--- src/rtl/enff_bank_wr_arbiter.sv ---
// enff_bank_wr_arbiter
// Round-robin write arbiter for a small enable-flip-flop register bank.
// Each write takes two cycles. In IDLE one requester is granted and its
// address and data are captured. In WRITE a one-hot word enable and an
// ack pulse are driven, and the chosen word loads at the end of that cycle.
// A registered read port returns the old word contents when a read hits the
// word being written in the same cycle.
module enff_bank_wr_arbiter #(
   parameter int NREQ = 4,
   parameter int AW   = 2,
   parameter int DW   = 8
) (
   input  logic                 clk,
   input  logic                 rst,
   input  logic [NREQ-1:0]      req,
   input  logic [NREQ*AW-1:0]   wr_addr,
   input  logic [NREQ*DW-1:0]   wr_data,
   output logic [NREQ-1:0]      ack,
   output logic [(2**AW)-1:0]   we,
   output logic [DW-1:0]        wdata,
   input  logic [AW-1:0]        rd_addr,
   output logic [DW-1:0]        rd_data
);

   localparam int DEPTH = 2**AW;
   localparam int GW    = (NREQ > 1) ? $clog2(NREQ) : 1;

   localparam logic [0:0] IDLE  = 1'b0;
   localparam logic [0:0] WRITE = 1'b1;

   // NREQ widened by one bit so the wrapped scan index never overflows
   localparam logic [GW:0]   NREQ_W = (GW+1)'(NREQ);
   localparam logic [GW-1:0] LAST_G = GW'(NREQ-1);

   logic [0:0]       state_q, state_d;
   logic [GW-1:0]    grant_q, grant_d;
   logic [GW-1:0]    ptr_q, ptr_d;
   logic [NREQ-1:0]  ack_q, ack_d;
   logic [DEPTH-1:0] we_q, we_d;
   logic [DW-1:0]    wdata_q, wdata_d;
   logic [DW-1:0]    rd_data_q, rd_data_d;

   logic             win_found;
   logic [GW-1:0]    win_idx;
   logic [GW:0]      scan;

   logic [DW-1:0]    bank_rd [DEPTH];

   // Rotating priority: scan from ptr upward with wrap, first set req wins
   always_comb begin
      win_found = 1'b0;
      win_idx   = '0;
      scan      = '0;
      for (int k = 0; k < NREQ; k++) begin
         scan = {1'b0, ptr_q} + (GW+1)'(k);
         if (scan >= NREQ_W) begin
            scan = scan - NREQ_W;
         end
         if (!win_found && req[scan[GW-1:0]]) begin
            win_found = 1'b1;
            win_idx   = scan[GW-1:0];
         end
      end
   end

   // Sequencer: capture winner in IDLE, then present we/ack for one WRITE cycle
   always_comb begin
      state_d = state_q;
      grant_d = grant_q;
      ptr_d   = ptr_q;
      ack_d   = '0;
      we_d    = '0;
      wdata_d = wdata_q;
      case (state_q)
         IDLE: begin
            if (win_found) begin
               grant_d = win_idx;
               wdata_d = wr_data[win_idx*DW +: DW];
               ack_d   = NREQ'(1) << win_idx;
               we_d    = DEPTH'(1) << wr_addr[win_idx*AW +: AW];
               state_d = WRITE;
            end
         end
         WRITE: begin
            // The winner drops to lowest priority for the next arbitration
            ptr_d   = (grant_q == LAST_G) ? '0 : grant_q + 1'b1;
            state_d = IDLE;
         end
         default: begin
            state_d = IDLE;
         end
      endcase
   end

   // Control and output registers
   always_ff @(posedge clk) begin
      if (rst) begin
         state_q <= IDLE;
         grant_q <= '0;
         ptr_q   <= '0;
         ack_q   <= '0;
         we_q    <= '0;
         wdata_q <= '0;
      end else begin
         state_q <= state_d;
         grant_q <= grant_d;
         ptr_q   <= ptr_d;
         ack_q   <= ack_d;
         we_q    <= we_d;
         wdata_q <= wdata_d;
      end
   end

   // Storage: one enable flip-flop word per address, loaded by its we bit
   genvar gi;
   generate
      for (gi = 0; gi < DEPTH; gi++) begin : g_word
         logic [DW-1:0] word_q, word_d;

         // Load wdata when this word's enable is high, otherwise hold
         always_comb begin
            word_d = we_q[gi] ? wdata_q : word_q;
         end

         // Word register
         always_ff @(posedge clk) begin
            if (rst) begin
               word_q <= '0;
            end else begin
               word_q <= word_d;
            end
         end

         assign bank_rd[gi] = word_q;
      end
   endgenerate

   // Read mux samples pre-write contents, so read-during-write returns old data
   always_comb begin
      rd_data_d = bank_rd[rd_addr];
   end

   // Registered read data
   always_ff @(posedge clk) begin
      if (rst) begin
         rd_data_q <= '0;
      end else begin
         rd_data_q <= rd_data_d;
      end
   end

   assign ack     = ack_q;
   assign we      = we_q;
   assign wdata   = wdata_q;
   assign rd_data = rd_data_q;

endmodule

--- config.mk ---
export PLATFORM = ihp-sg13g2
export DESIGN_NAME = enff_bank_wr_arbiter
export DESIGN_NICKNAME = d
export VERILOG_FILES = /design/src/rtl/enff_bank_wr_arbiter.sv
export SDC_FILE = /design/constraint.sdc
export NUM_CORES = 1
export LEC_CHECK = 0
export BUFFER_PORTS_ARGS = -buffer_cell sg13g2_buf_1
export CORE_ASPECT_RATIO = 0.8
export CORE_MARGIN = 24
export CORE_UTILIZATION = 30
export CTS_BUF_LIST = sg13g2_buf_16
export CTS_CLUSTER_SIZE = 5
export DETAILED_ROUTE_END_ITERATION = 10
export GPL_TIMING_DRIVEN = 1
export HOLD_SLACK_MARGIN = 0.1
export PLACE_DENSITY_LB_ADDON = 0.3
export SYNTH_ARGS = -nofsm -noshare
export SYNTH_HDL_FRONTEND = slang
export SYNTH_SLANG_ARGS = --single-unit
--- constraint.sdc ---
create_clock -name clk -period 1.3 [get_ports clk]
set_input_delay 0 -clock clk [delete_from_list [all_inputs] [get_ports clk]]
set_output_delay 0 -clock clk [all_outputs]
set_load 0.03 [all_outputs]
## Word-level counts from Yosys, hierarchy flattened

Cells that the tools add are included.

| word-level totals | value |
|---|---|
| register bits after elaboration | 61 |
| latch bits | 0 |
| memory bits (writable) | 0 |
| ROM bits | 0 |
| input port bits | 48 |
| logic and storage cells | 70 |
| memories | 0 |

| cells by class | value |
|---|---|
| add/subtract/negate cells | 8 |
| $mul | 0 |
| div/mod/pow operators | 0 |
| $lt $le $gt $ge | 9 |
| eq/ne operators | 1 |
| shift-type cells | 4 |
| muxes and demuxes | 26 |
| bitwise logic cells | 3 |
| reductions and logical operators | 8 |

Operators by type and width:

| cell | count |
|---|---|
| $shiftx 32x6->8 | 1 |
| $mux 2 | 9 |
| $bmux 8 s2 | 1 |
| $mux 8 | 2 |
| $ge 3x3->1 const B | 4 |
| $lt 2x3->1 const B | 4 |
| $mux 1 | 9 |
| $bmux 1 s2 | 4 |
| $shiftx 8x4->2 | 1 |
| $shl 1x2->4 const A | 2 |
| $sub 2x1->2 const B | 4 |
| $add 2x2->3 const B | 2 |
| $add 2x1->3 const B | 1 |
| $ge 2x3->1 const B | 1 |
| $logic_and 1x1->1 | 3 |
| $logic_not 1->1 | 3 |
| $not 2->3 | 1 |
| $reduce_or 3->1 | 1 |
| $add 2x1->2 const B | 1 |
| $eq 2x2->1 const B | 1 |
| $not 1->1 | 2 |
| $pmux 1 s2 | 1 |
| $reduce_and 2->1 | 1 |

## Depth between registers and ports, before layout

Gate-level depths: netlist of run 1.

| depth | value |
|---|---|
| depth after elaboration | 16 |
| mapped depth | 7 |

## Worst setup path after synthesis of run 1

Ideal clock, no wire load.

| timing | value |
|---|---|
| path type | reg-to-reg |
| from | register ptr_q[1] |
| to | register we_q[2], in the netlist we[2] |
| library setup time | 0.139 ns |
| arrival time | 0.945 ns |
| data required time | 1.161 ns |
| setup slack | 0.216 ns |
| cell stages (with the launch flop) | 7 |
| clock period less this slack | 1.084 ns |
| path through | dfrbpq_1 buf_8 nand2_2 a221oi_1 nor2_1 or4_1 a221oi_1 |

| between the ends | value |
|---|---|
| cells in the longest elaborated chain, start to end | 16 |
| elaborated cells between the ends (all ways) | 41 |

RTL lines:

| what | RTL line | RTL |
|---|---|---|
| start: declaration | 37 | `logic [GW-1:0] ptr_q, ptr_d;` |
| start signal: assignment | 107 | `ptr_q <= ptr_d;` |
| branches (longest 16 deep; another with $add 2x1->3) | n/a |  |
| end signal: assignment | 109 | `we_q <= we_d;` |
| end: declaration | 39 | `logic [DEPTH-1:0] we_q, we_d;` |

Several ways; the timed one is not identified. The select of a mux whose other input is x is not followed.
A chain may end at the register's enable or synchronous reset.

## Worst setup path in the final report of run 1

| timing | value |
|---|---|
| from | register ptr_q[1] |
| to | register we_q[3], in the netlist we[3] |

Same word-level chain as after synthesis.

==> results of run 1 <==
[metrics by stage]
step / power (mW) / utilization / setup WS (ns)
floorplan: 3.08 / - / 0.216
global placement: 3.24 / 0.363 / 0.144
detailed placement: 3.25 / 0.363 / 0.0542
CTS: 5.89 / 0.426 / 0.0451
global route: 6.05 / 0.427 / 0.00331
finish: 5.85 / 0.427 / 0.102
[metal layers]
metal | GRT usage | vias up
Metal4 | 0 | 0
Metal2 | 0.109 | 1248
Metal3 | 0.0907 | 25
Metal5 | 0 | -
Metal1 | - | 1565
[power breakdown]
part	switching [mW]	internal [mW]
Clock	0.683	1.89
Combinational	0.291	0.249
Sequential	0.0654	2.67
[worst paths after layout]
check | slack (ns) | end | depth (start not counted)
setup / recovery | 0.10 | we[3] | 6
hold / removal | 0.11 | wdata[0] | 4
setup reg to reg | 0.10 | we[3] | 6
hold reg to reg | 0.30 | g_word[1].word_q[4] | 2
[worst max-delay path: stages (launching register included)]
cell	delay (ns)
dfrbpq_1	0.23
buf_1	0.12
nor2b_1	0.08
a22oi_1	0.18
nand3_1	0.14
a21o_1	0.15
a221oi_1	0.15
[placed cells by master, fill, tap and decap left out, types with 2 or more instances in the layout]
cell type and n:
a21oi_1 52, and2_1 13, tiehi 61, and3_1 18, a221oi_1 4, buf_2 9
buf_16 17, nor2b_1 3, nand3_1 15, nand2_1 43, dfrbpq_1 61, o21ai_1 22
dlygate4sd3_1 24, mux4_1 8, inv_1 28, nor2_1 9, buf_1 95, nand2b_1 35
nor4_1 2, a22oi_1 3
[registers in the layout, summed over array words and instances (netlist names)]
signal,cells
ack,4
g_word.word_q,32
grant_q,2
ptr_q,2
rd_data,8
state_q,1
wdata,8
we,4
[what timing repair did]
action                                  4_1_cts  5_1_grt
resized for setup                             0        4
hold endpoints to repair                     12        0
endpoints found under the setup margin        0       10
setup buffers                                 0        1
hold buffers                                 24        0
[cell families (layout without fill, tap and decap cells)]
family / after synthesis / count (layout) / share of synthesized area
and+or+nand+nor: 149 / 149 / 0.235
AOI/OAI and AO/OA: 83 / 83 / 0.135
DFF: 61 / 61 / 0.515
buffers and inverters: 45 / 174 / 0.0559
muxes: 9 / 9 / 0.0556
other: 1 / 61 / 0.00125
xor gates and xnor gates: 1 / 1 / 0.00250
[cell type report]
type / count / area [um^2] / area share
clock buffers: 17 / 771 / 0.0960
clock inverters: 3 / 16.3 / 0.00203
inverters: 25 / 136 / 0.0169
multi-input cells: 242 / 2490 / 0.310
flip-flops and latches: 61 / 2990 / 0.372
tie cells: 61 / 443 / 0.0551
repair buffers: 129 / 1190 / 0.148
==> flow_summary.toml, run 1 <==
[logic_synthesis]
yosysWarnings = 1
seq_area_frac_synth = 0.515
synth.avg_cell_area_um2 = 16.6
yosys.cell_types.count = 34
synth.top_cell.area_share = 0.515
synthFlopType = "dfrbpq_1"
synth_most_common_cell = "dfrbpq_1"
netlist_top_cells_count = "61 x dfrbpq_1, 53 x a21oi_1, 43 x nand2_1"
synth_top_area_cell = "dfrbpq_1"
synth-seq-cells = 61
synth_area_mm2 = 0.00581
yosys-top-cells-area = "dfrbpq_1 51%, a21oi_1 8.3%, nand2b_1 5.5%"
syn_inst = 349

[sta]
setup_viol = 0
fin_tns_setup_ns = 0
worstMarginPinSlew_ns = 0.260
slew_violations = 0
fanout_violations = 1
relSlewSlack = 0.896
fmax_mhz = 835
whs_ns = 0.106
finClkSkew_ns = 0.00653
fin_crit_sh = 0.921
final_hold_viol_count = 0
rsz0062_at_grt = "no"
fin_crit_ns = 1.20

[die]
ioPinCount = 72
chipWidth_um = 204
floorplan.initialDensity = 0.309
tap_cells = 0
rows = 32
fp.dieH_um = 172
die_area_mm2 = 0.0351
core-area_mm2 = 0.0188

[placement]
io_buffers = 71
dp_hpwl_mm = 9.59
place.gp.congestion = 0.541
dpl_cell_area_mm2 = 0.00683
dp.cells = 493

[route]
dr_wl_metal3_mm = 6.28
num_vias = 2838
avgViaCountPerCell = 5.28
highest_layer = "Metal4"
first_iter_violations = 170
wl_per_cell_um = 22.6
drt-total-wl_mm = 12.2
drt_pass1_iterations = 4
wl_metal2_mm = 5.79
metal4_length_um = 103
drc_errors = 0
antenna_left = 0

[layout]
final_area_mm2 = 0.00803
syn2layout_area_growth_pct = 38.3
drive_gt1_frac = 0.0613
n_antenna_cell = 0
layout.cells.non_filler = 538
fill_cells = 1151
fin_nets = 585

[critical_path]
cp.required_ns = 1.36
start_kind = "flop"
cp_max_fo = 8
critPathArrivalTime_ns = 1.26
critPathKind = "reg -> reg"
crit_start = "ptr_q[1]"
end_kind = "flop"
crit-reg2reg-launch = "ptr_q[1]"

[clock_tree]
numCtsBuffers = 17
clock-root-buffer = "buf_16"
clk_pin_slew_ns = 0.02
cts_buffer_depth = 2
numClockSinks = 61
htreeDepth = 4
clock_latency_ns = 0.21
cts_tree = "done"

[hold_path]
worstHoldStart = "wr_data[0]"
hp-class = "in -> reg"

[global_routing]
grt_use_total = 0.0494
grt_pass1_vias = 3092
grt_pass1_wl_mm = 19.4
grt_max_degree = 17
antenna_found_initial = 0
grt_overflow = 0

[job]
drv_cap = 0

[power]
p_leak_nw = 720
peakVddDrop_uv = 9090
p_per_area_mw_per_mm2 = 728

[status]
failed_checks = "max-fanout violations"
status = "finished with violations"
Power figures use the tool's default switching activity.
==> run 2: changes to the inputs <==
Settings changed: CTS_BUF_LIST sg13g2_buf_16 to unset.
==> run 2 against run 1 <==
Against the previous run:
- the flow still finishes with violations (max-fanout violations)
- flip-flop and latch count unchanged
- hold slack improved by 0.043 ns
- die area unchanged
- highest routed layer unchanged
==> flow_summary.toml, run 2 (synthesized netlist as in run 1, its figures left out) <==
[placement]
io_buffers = 71
place.gp.congestion = 0.541
dp_hpwl_mm = 9.59

[die]
chipWidth_um = 204
tap_cells = 0
rows = 32
core-area_mm2 = 0.0188
die_area_mm2 = 0.0351
fp.dieH_um = 172
ioPinCount = 72
floorplan.initialDensity = 0.309

[power]
p_leak_nw = 711
peakVddDrop_uv = 9020
p_total_mw = 5.84
p_per_area_mw_per_mm2 = 704

[sta]
whs_ns = 0.150
worstMarginPinSlew_ns = 0.266
relSlewSlack = 0.894
fanout_violations = 1
fin_crit_ns = 1.20
final_hold_viol_count = 0
slew_violations = 0
rsz0062_at_grt = "no"
finClkSkew_ns = 0.00643
setup_viol = 0
fmax_mhz = 834
fin_crit_sh = 0.922
fin_tns_setup_ns = 0

[layout]
utilization = 0.441
final_cell_mix = "95 x buf_1, 61 x dfrbpq_1, 61 x tiehi"
fin_nets = 602
syn2layout_area_growth_pct = 42.8
largest_reg_flops = 32
n_antenna_cell = 0
max_flop_register = "g_word.word_q"
drive_gt1_frac = 0.0595
layout_commonest_cell = "buf_1"

[critical_path]
reg2reg_slack_ns = 0.10
critPathArrivalTime_ns = 1.34
r2r_cells = 6
cp.required_ns = 1.44
cp_max_fo = 8
end_kind = "flop"
critPathKind = "reg -> reg"
start_kind = "flop"

[global_routing]
grt_max_degree = 17
grt_pass1_vias = 3180
grt_pass1_wl_mm = 20.5
grt_overflow = 0
antenna_found_initial = 0
grt_use_total = 0.0523

[route]
dr_wl_metal3_mm = 6.33
antenna_left = 0
wl_per_cell_um = 23.2
drc_errors = 0
num_vias = 2950
drt_pass1_iterations = 4
metal4_length_um = 273
wl_metal2_mm = 6.29
avgViaCountPerCell = 5.32
first_iter_violations = 174
drt-total-wl_mm = 12.9

[hold_path]
hp-class = "in -> reg"
min_path_cells = 3

[status]
status = "finished with violations"
failed_checks = "max-fanout violations"

[clock_tree]
clock_latency_ns = 0.29
clk_pin_slew_ns = 0.03
clock-root-buffer = "buf_8"
cts_tree = "done"
numCtsBuffers = 17
cts_buffer_depth = 2
numClockSinks = 61
htreeDepth = 4

[job]
drv_cap = 0
[run 2: path summary, 6_finish.rpt]
check                           start                   to
setup reg to reg             ptr_q[1]                we[3]
setup / recovery             ptr_q[1]                we[3]
hold reg to reg   g_word[1].word_q[4]  g_word[1].word_q[4]
hold / removal             rd_addr[1]           rd_data[4]
[run 2: what timing repair did]
action	in CTS	in global routing
setup buffers	0	1
hold buffers	41	0
setup endpoints to repair	0	10
resized for setup	0	4
hold endpoints to repair	19	0
[run 2: power breakdown]
group	switching (mW)	total (mW)	internal, mW
clock	0.685	2.53	1.84
combinational	0.299	0.576	0.277
sequential	0.0645	2.73	2.67
total	1.05	5.84	4.79
[run 2: cell type report]
| type | instances | area [um^2] |
|---|---|---|
| clock buffers | 17 | 749 |
| clock inverters | 3 | 16.3 |
| fillers | 1127 | 10500 |
| inverters | 25 | 136 |
| multi-input cells | 242 | 2490 |
| flip-flops and latches | 61 | 2990 |
| tie cells | 61 | 443 |
| repair buffers | 146 | 1460 |
[run 2: worst max-delay path, cell delays in order (launching register included)]
cell	delay, ns
dfrbpq_1	0.23
buf_1	0.12
nor2b_1	0.08
a22oi_1	0.18
nand3_1	0.14
a21o_1	0.15
a221oi_1	0.15
[run 2: routing by layer]
| metal | track usage | share of wire |
|---|---|---|
| Metal2 | 0.119 | 0.49 |
| Metal5 | 0 | 0 |
| Metal4 | 0.00246 | 0.021 |
| Metal3 | 0.0913 | 0.49 |
[run 2: per-stage QoR]
step	setup WS [ns]	area, um^2	cells
2_1_floorplan	0.216	6240	409
4_1_cts	0.0439	8270	554
5_1_grt	0.00148	8290	555
3_5_place_dp	0.0542	6830	493
6_report	0.101	8290	555
3_3_place_gp	0.144	6830	493
==> run 3: changes to the inputs <==
==> constraint.sdc (replaced) <==
create_clock -name clk -period 1.3 [get_ports clk]
set_input_delay 0.39 -clock clk [delete_from_list [all_inputs] [get_ports clk]]
set_output_delay 0.39 -clock clk [all_outputs]
set_load 0.03 [all_outputs]
==> run 3 against run 2 <==
Against the previous run:
- the run still ends with max-fanout violations unresolved
- die area did not move
- final cell count down 0.54%
- setup slack improved by 0.0016 ns
- cell area down 4.0%
- total power fell by 0.71%
- routed wire length shrank 3.3%
- clock power is essentially flat
- combinational power decreased by 2%
- critical endpoint is now wdata[3]
- largest cell class unchanged
- largest power group unchanged
- highest routed layer unchanged
==> flow_summary.toml, run 3 (synthesized netlist as in run 1, its figures left out) <==
[die]
fp.dieH_um = 172
rows = 32
chipWidth_um = 204
floorplan.initialDensity = 0.309
ioPinCount = 72
core-area_mm2 = 0.0188
tap_cells = 0
die_area_mm2 = 0.0351

[clock_tree]
cts_buffer_depth = 2
numClockSinks = 61
numCtsBuffers = 17
clk_pin_slew_ns = 0.03
clock-root-buffer = "buf_8"
cts_tree = "done"
htreeDepth = 4
clock_latency_ns = 0.29
postCtsHoldBufs = 0

[critical_path]
cp_slowest_cell = "or4_2"
crit_start = "req[1]"
cp_max_fo = 8
crit-reg2reg-launch = "ptr_q[1]"
critPathArrivalTime_ns = 1.36
path_depth = 8
r2r_cells = 7
timing.critical_path.slowest_cell_delay_ns = 0.29
critPathKind = "in -> reg"
start_kind = "input pin"
crit_path_cell_trace = "buf_1, nor2_1, or4_2, buf_8, buf_2, and3_1, o21ai_1, nand3_1"
path_buf_inv = 3
end_kind = "flop"
cp.required_ns = 1.46
crit_family = "simple AND/OR/NAND/NOR gates"

[power]
p_per_area_mw_per_mm2 = 728
p_total_mw = 5.79
p_sw_mw = 1.03
intPower_mw = 4.76
p_leak_nw = 715
peakVddDrop_uv = 8240
seqPwrFrac = 0.471
p_comb_frac = 0.097
clkPwrFrac = 0.432
switching_share = 0.178

[route]
antenna_left = 0
avgViaCountPerCell = 5.15
drc_errors = 0
drt_pass1_iterations = 4
wl_per_cell_um = 22.6
first_iter_violations = 122
num_vias = 2841
drt-total-wl_mm = 12.5

[placement]
io_buffers = 71
dp_slack_ns = -0.200
place.gp.congestion = 0.546
dp_hpwl_mm = 10.3

[hold_path]
hp-class = "reg -> reg"
min_path_cells = 2
worstHoldStart = "g_word[2].word_q[4]"

[status]
status = "finished with violations"
failed_checks = "max-fanout violations"

[global_routing]
grt_overflow = 0
grt_pass1_vias = 3139
grt_use_total = 0.0506
grt_max_degree = 17
grt_pass1_wl_mm = 19.7
antenna_found_initial = 0

[job]
drv_cap = 0

[layout]
multi_input_area_mm2 = 0.00250
syn2layout_area_growth_pct = 37.0
max_flop_register = "g_word.word_q"
largest_reg_flops = 32
n_antenna_cell = 0
fill_cells = 1185
ff_latch_area_mm2 = 0.00299
drive_gt1_frac = 0.0761
fin_nets = 599
final_cell_mix = "126 x buf_1, 61 x tiehi, 59 x dfrbpq_1"
layout_commonest_cell = "buf_1"

[sta]
finClkSkew_ns = 0.00634
relSlewSlack = 0.896
finalWorstSetupSlack_ns = 0.103
fin_crit_ns = 1.20
slew_violations = 0
fin_crit_sh = 0.921
fanout_violations = 1
fmax_mhz = 835
worstMarginPinSlew_ns = 0.262
rsz0062_at_grt = "no"
setup_viol = 0
final_hold_viol_count = 0
[run 3: stage by stage]
step / area (um^2) / util / hold WS (ns) / cells / setup TNS (ns)
finish: 7960 / 0.423 / 0.301 / 552 / 0
global route: 7960 / 0.423 / 0.321 / 552 / 0
CTS: 7940 / 0.422 / 0.307 / 552 / 0
detailed placement: 7170 / 0.381 / 0.298 / 532 / -2.02
global placement: 7170 / 0.381 / 0.294 / 532 / -1.45
floorplan: 6240 / - / 0.283 / 409 / 0
[run 3: routing by layer]
layer | global-route usage | vias up | wire length (um)
Metal1 | - | 1589 | -
Metal2 | 0.107 | 1228 | 5590
Metal3 | 0.0961 | 24 | 6750
Metal4 | 0 | 0 | 124
Metal5 | 0 | - | 0
[run 3: worst reg2reg max path: stages, from the launching register on]
cell and delay [ns]:
dfrbpq_2 0.23, buf_1 0.12, nand4_1 0.15, buf_2 0.16, buf_2 0.12, and3_1 0.10
o21ai_1 0.09, nand3_1 0.09
[run 3: worst paths after layout]
check / slack, ns / end
worst max-delay path: 0.10 / wdata[3]
worst min-delay path: 0.30 / g_word[2].word_q[4]
worst min register to register: 0.30 / g_word[2].word_q[4]
worst max register to register: 0.12 / wdata[3]
[run 3: repair_timing]
item,4_1_cts,5_1_grt
setup endpoints to repair,0,7
setup buffers,0,0
gates resized for setup,0,4
[run 3: final cells by class]
class | instances | area share
Multi-Input combinational cell | 242 | 0.314
Sequential cell | 61 | 0.376
Clock buffer | 17 | 0.0942
Inverter | 25 | 0.0171
Clock inverter | 3 | 0.00205
Tie cell | 61 | 0.0556
Timing Repair Buffer | 143 | 0.141
[run 3: power by group through the flow]
stage	clock network, mW	logic [mW]	registers (mW)
after floorplan	0	0.303	2.78
after detailed placement	0	0.563	2.75
after CTS	2.55	0.565	2.73
after global placement	0	0.555	2.75
after global routing	2.64	0.630	2.74
final	2.51	0.562	2.73
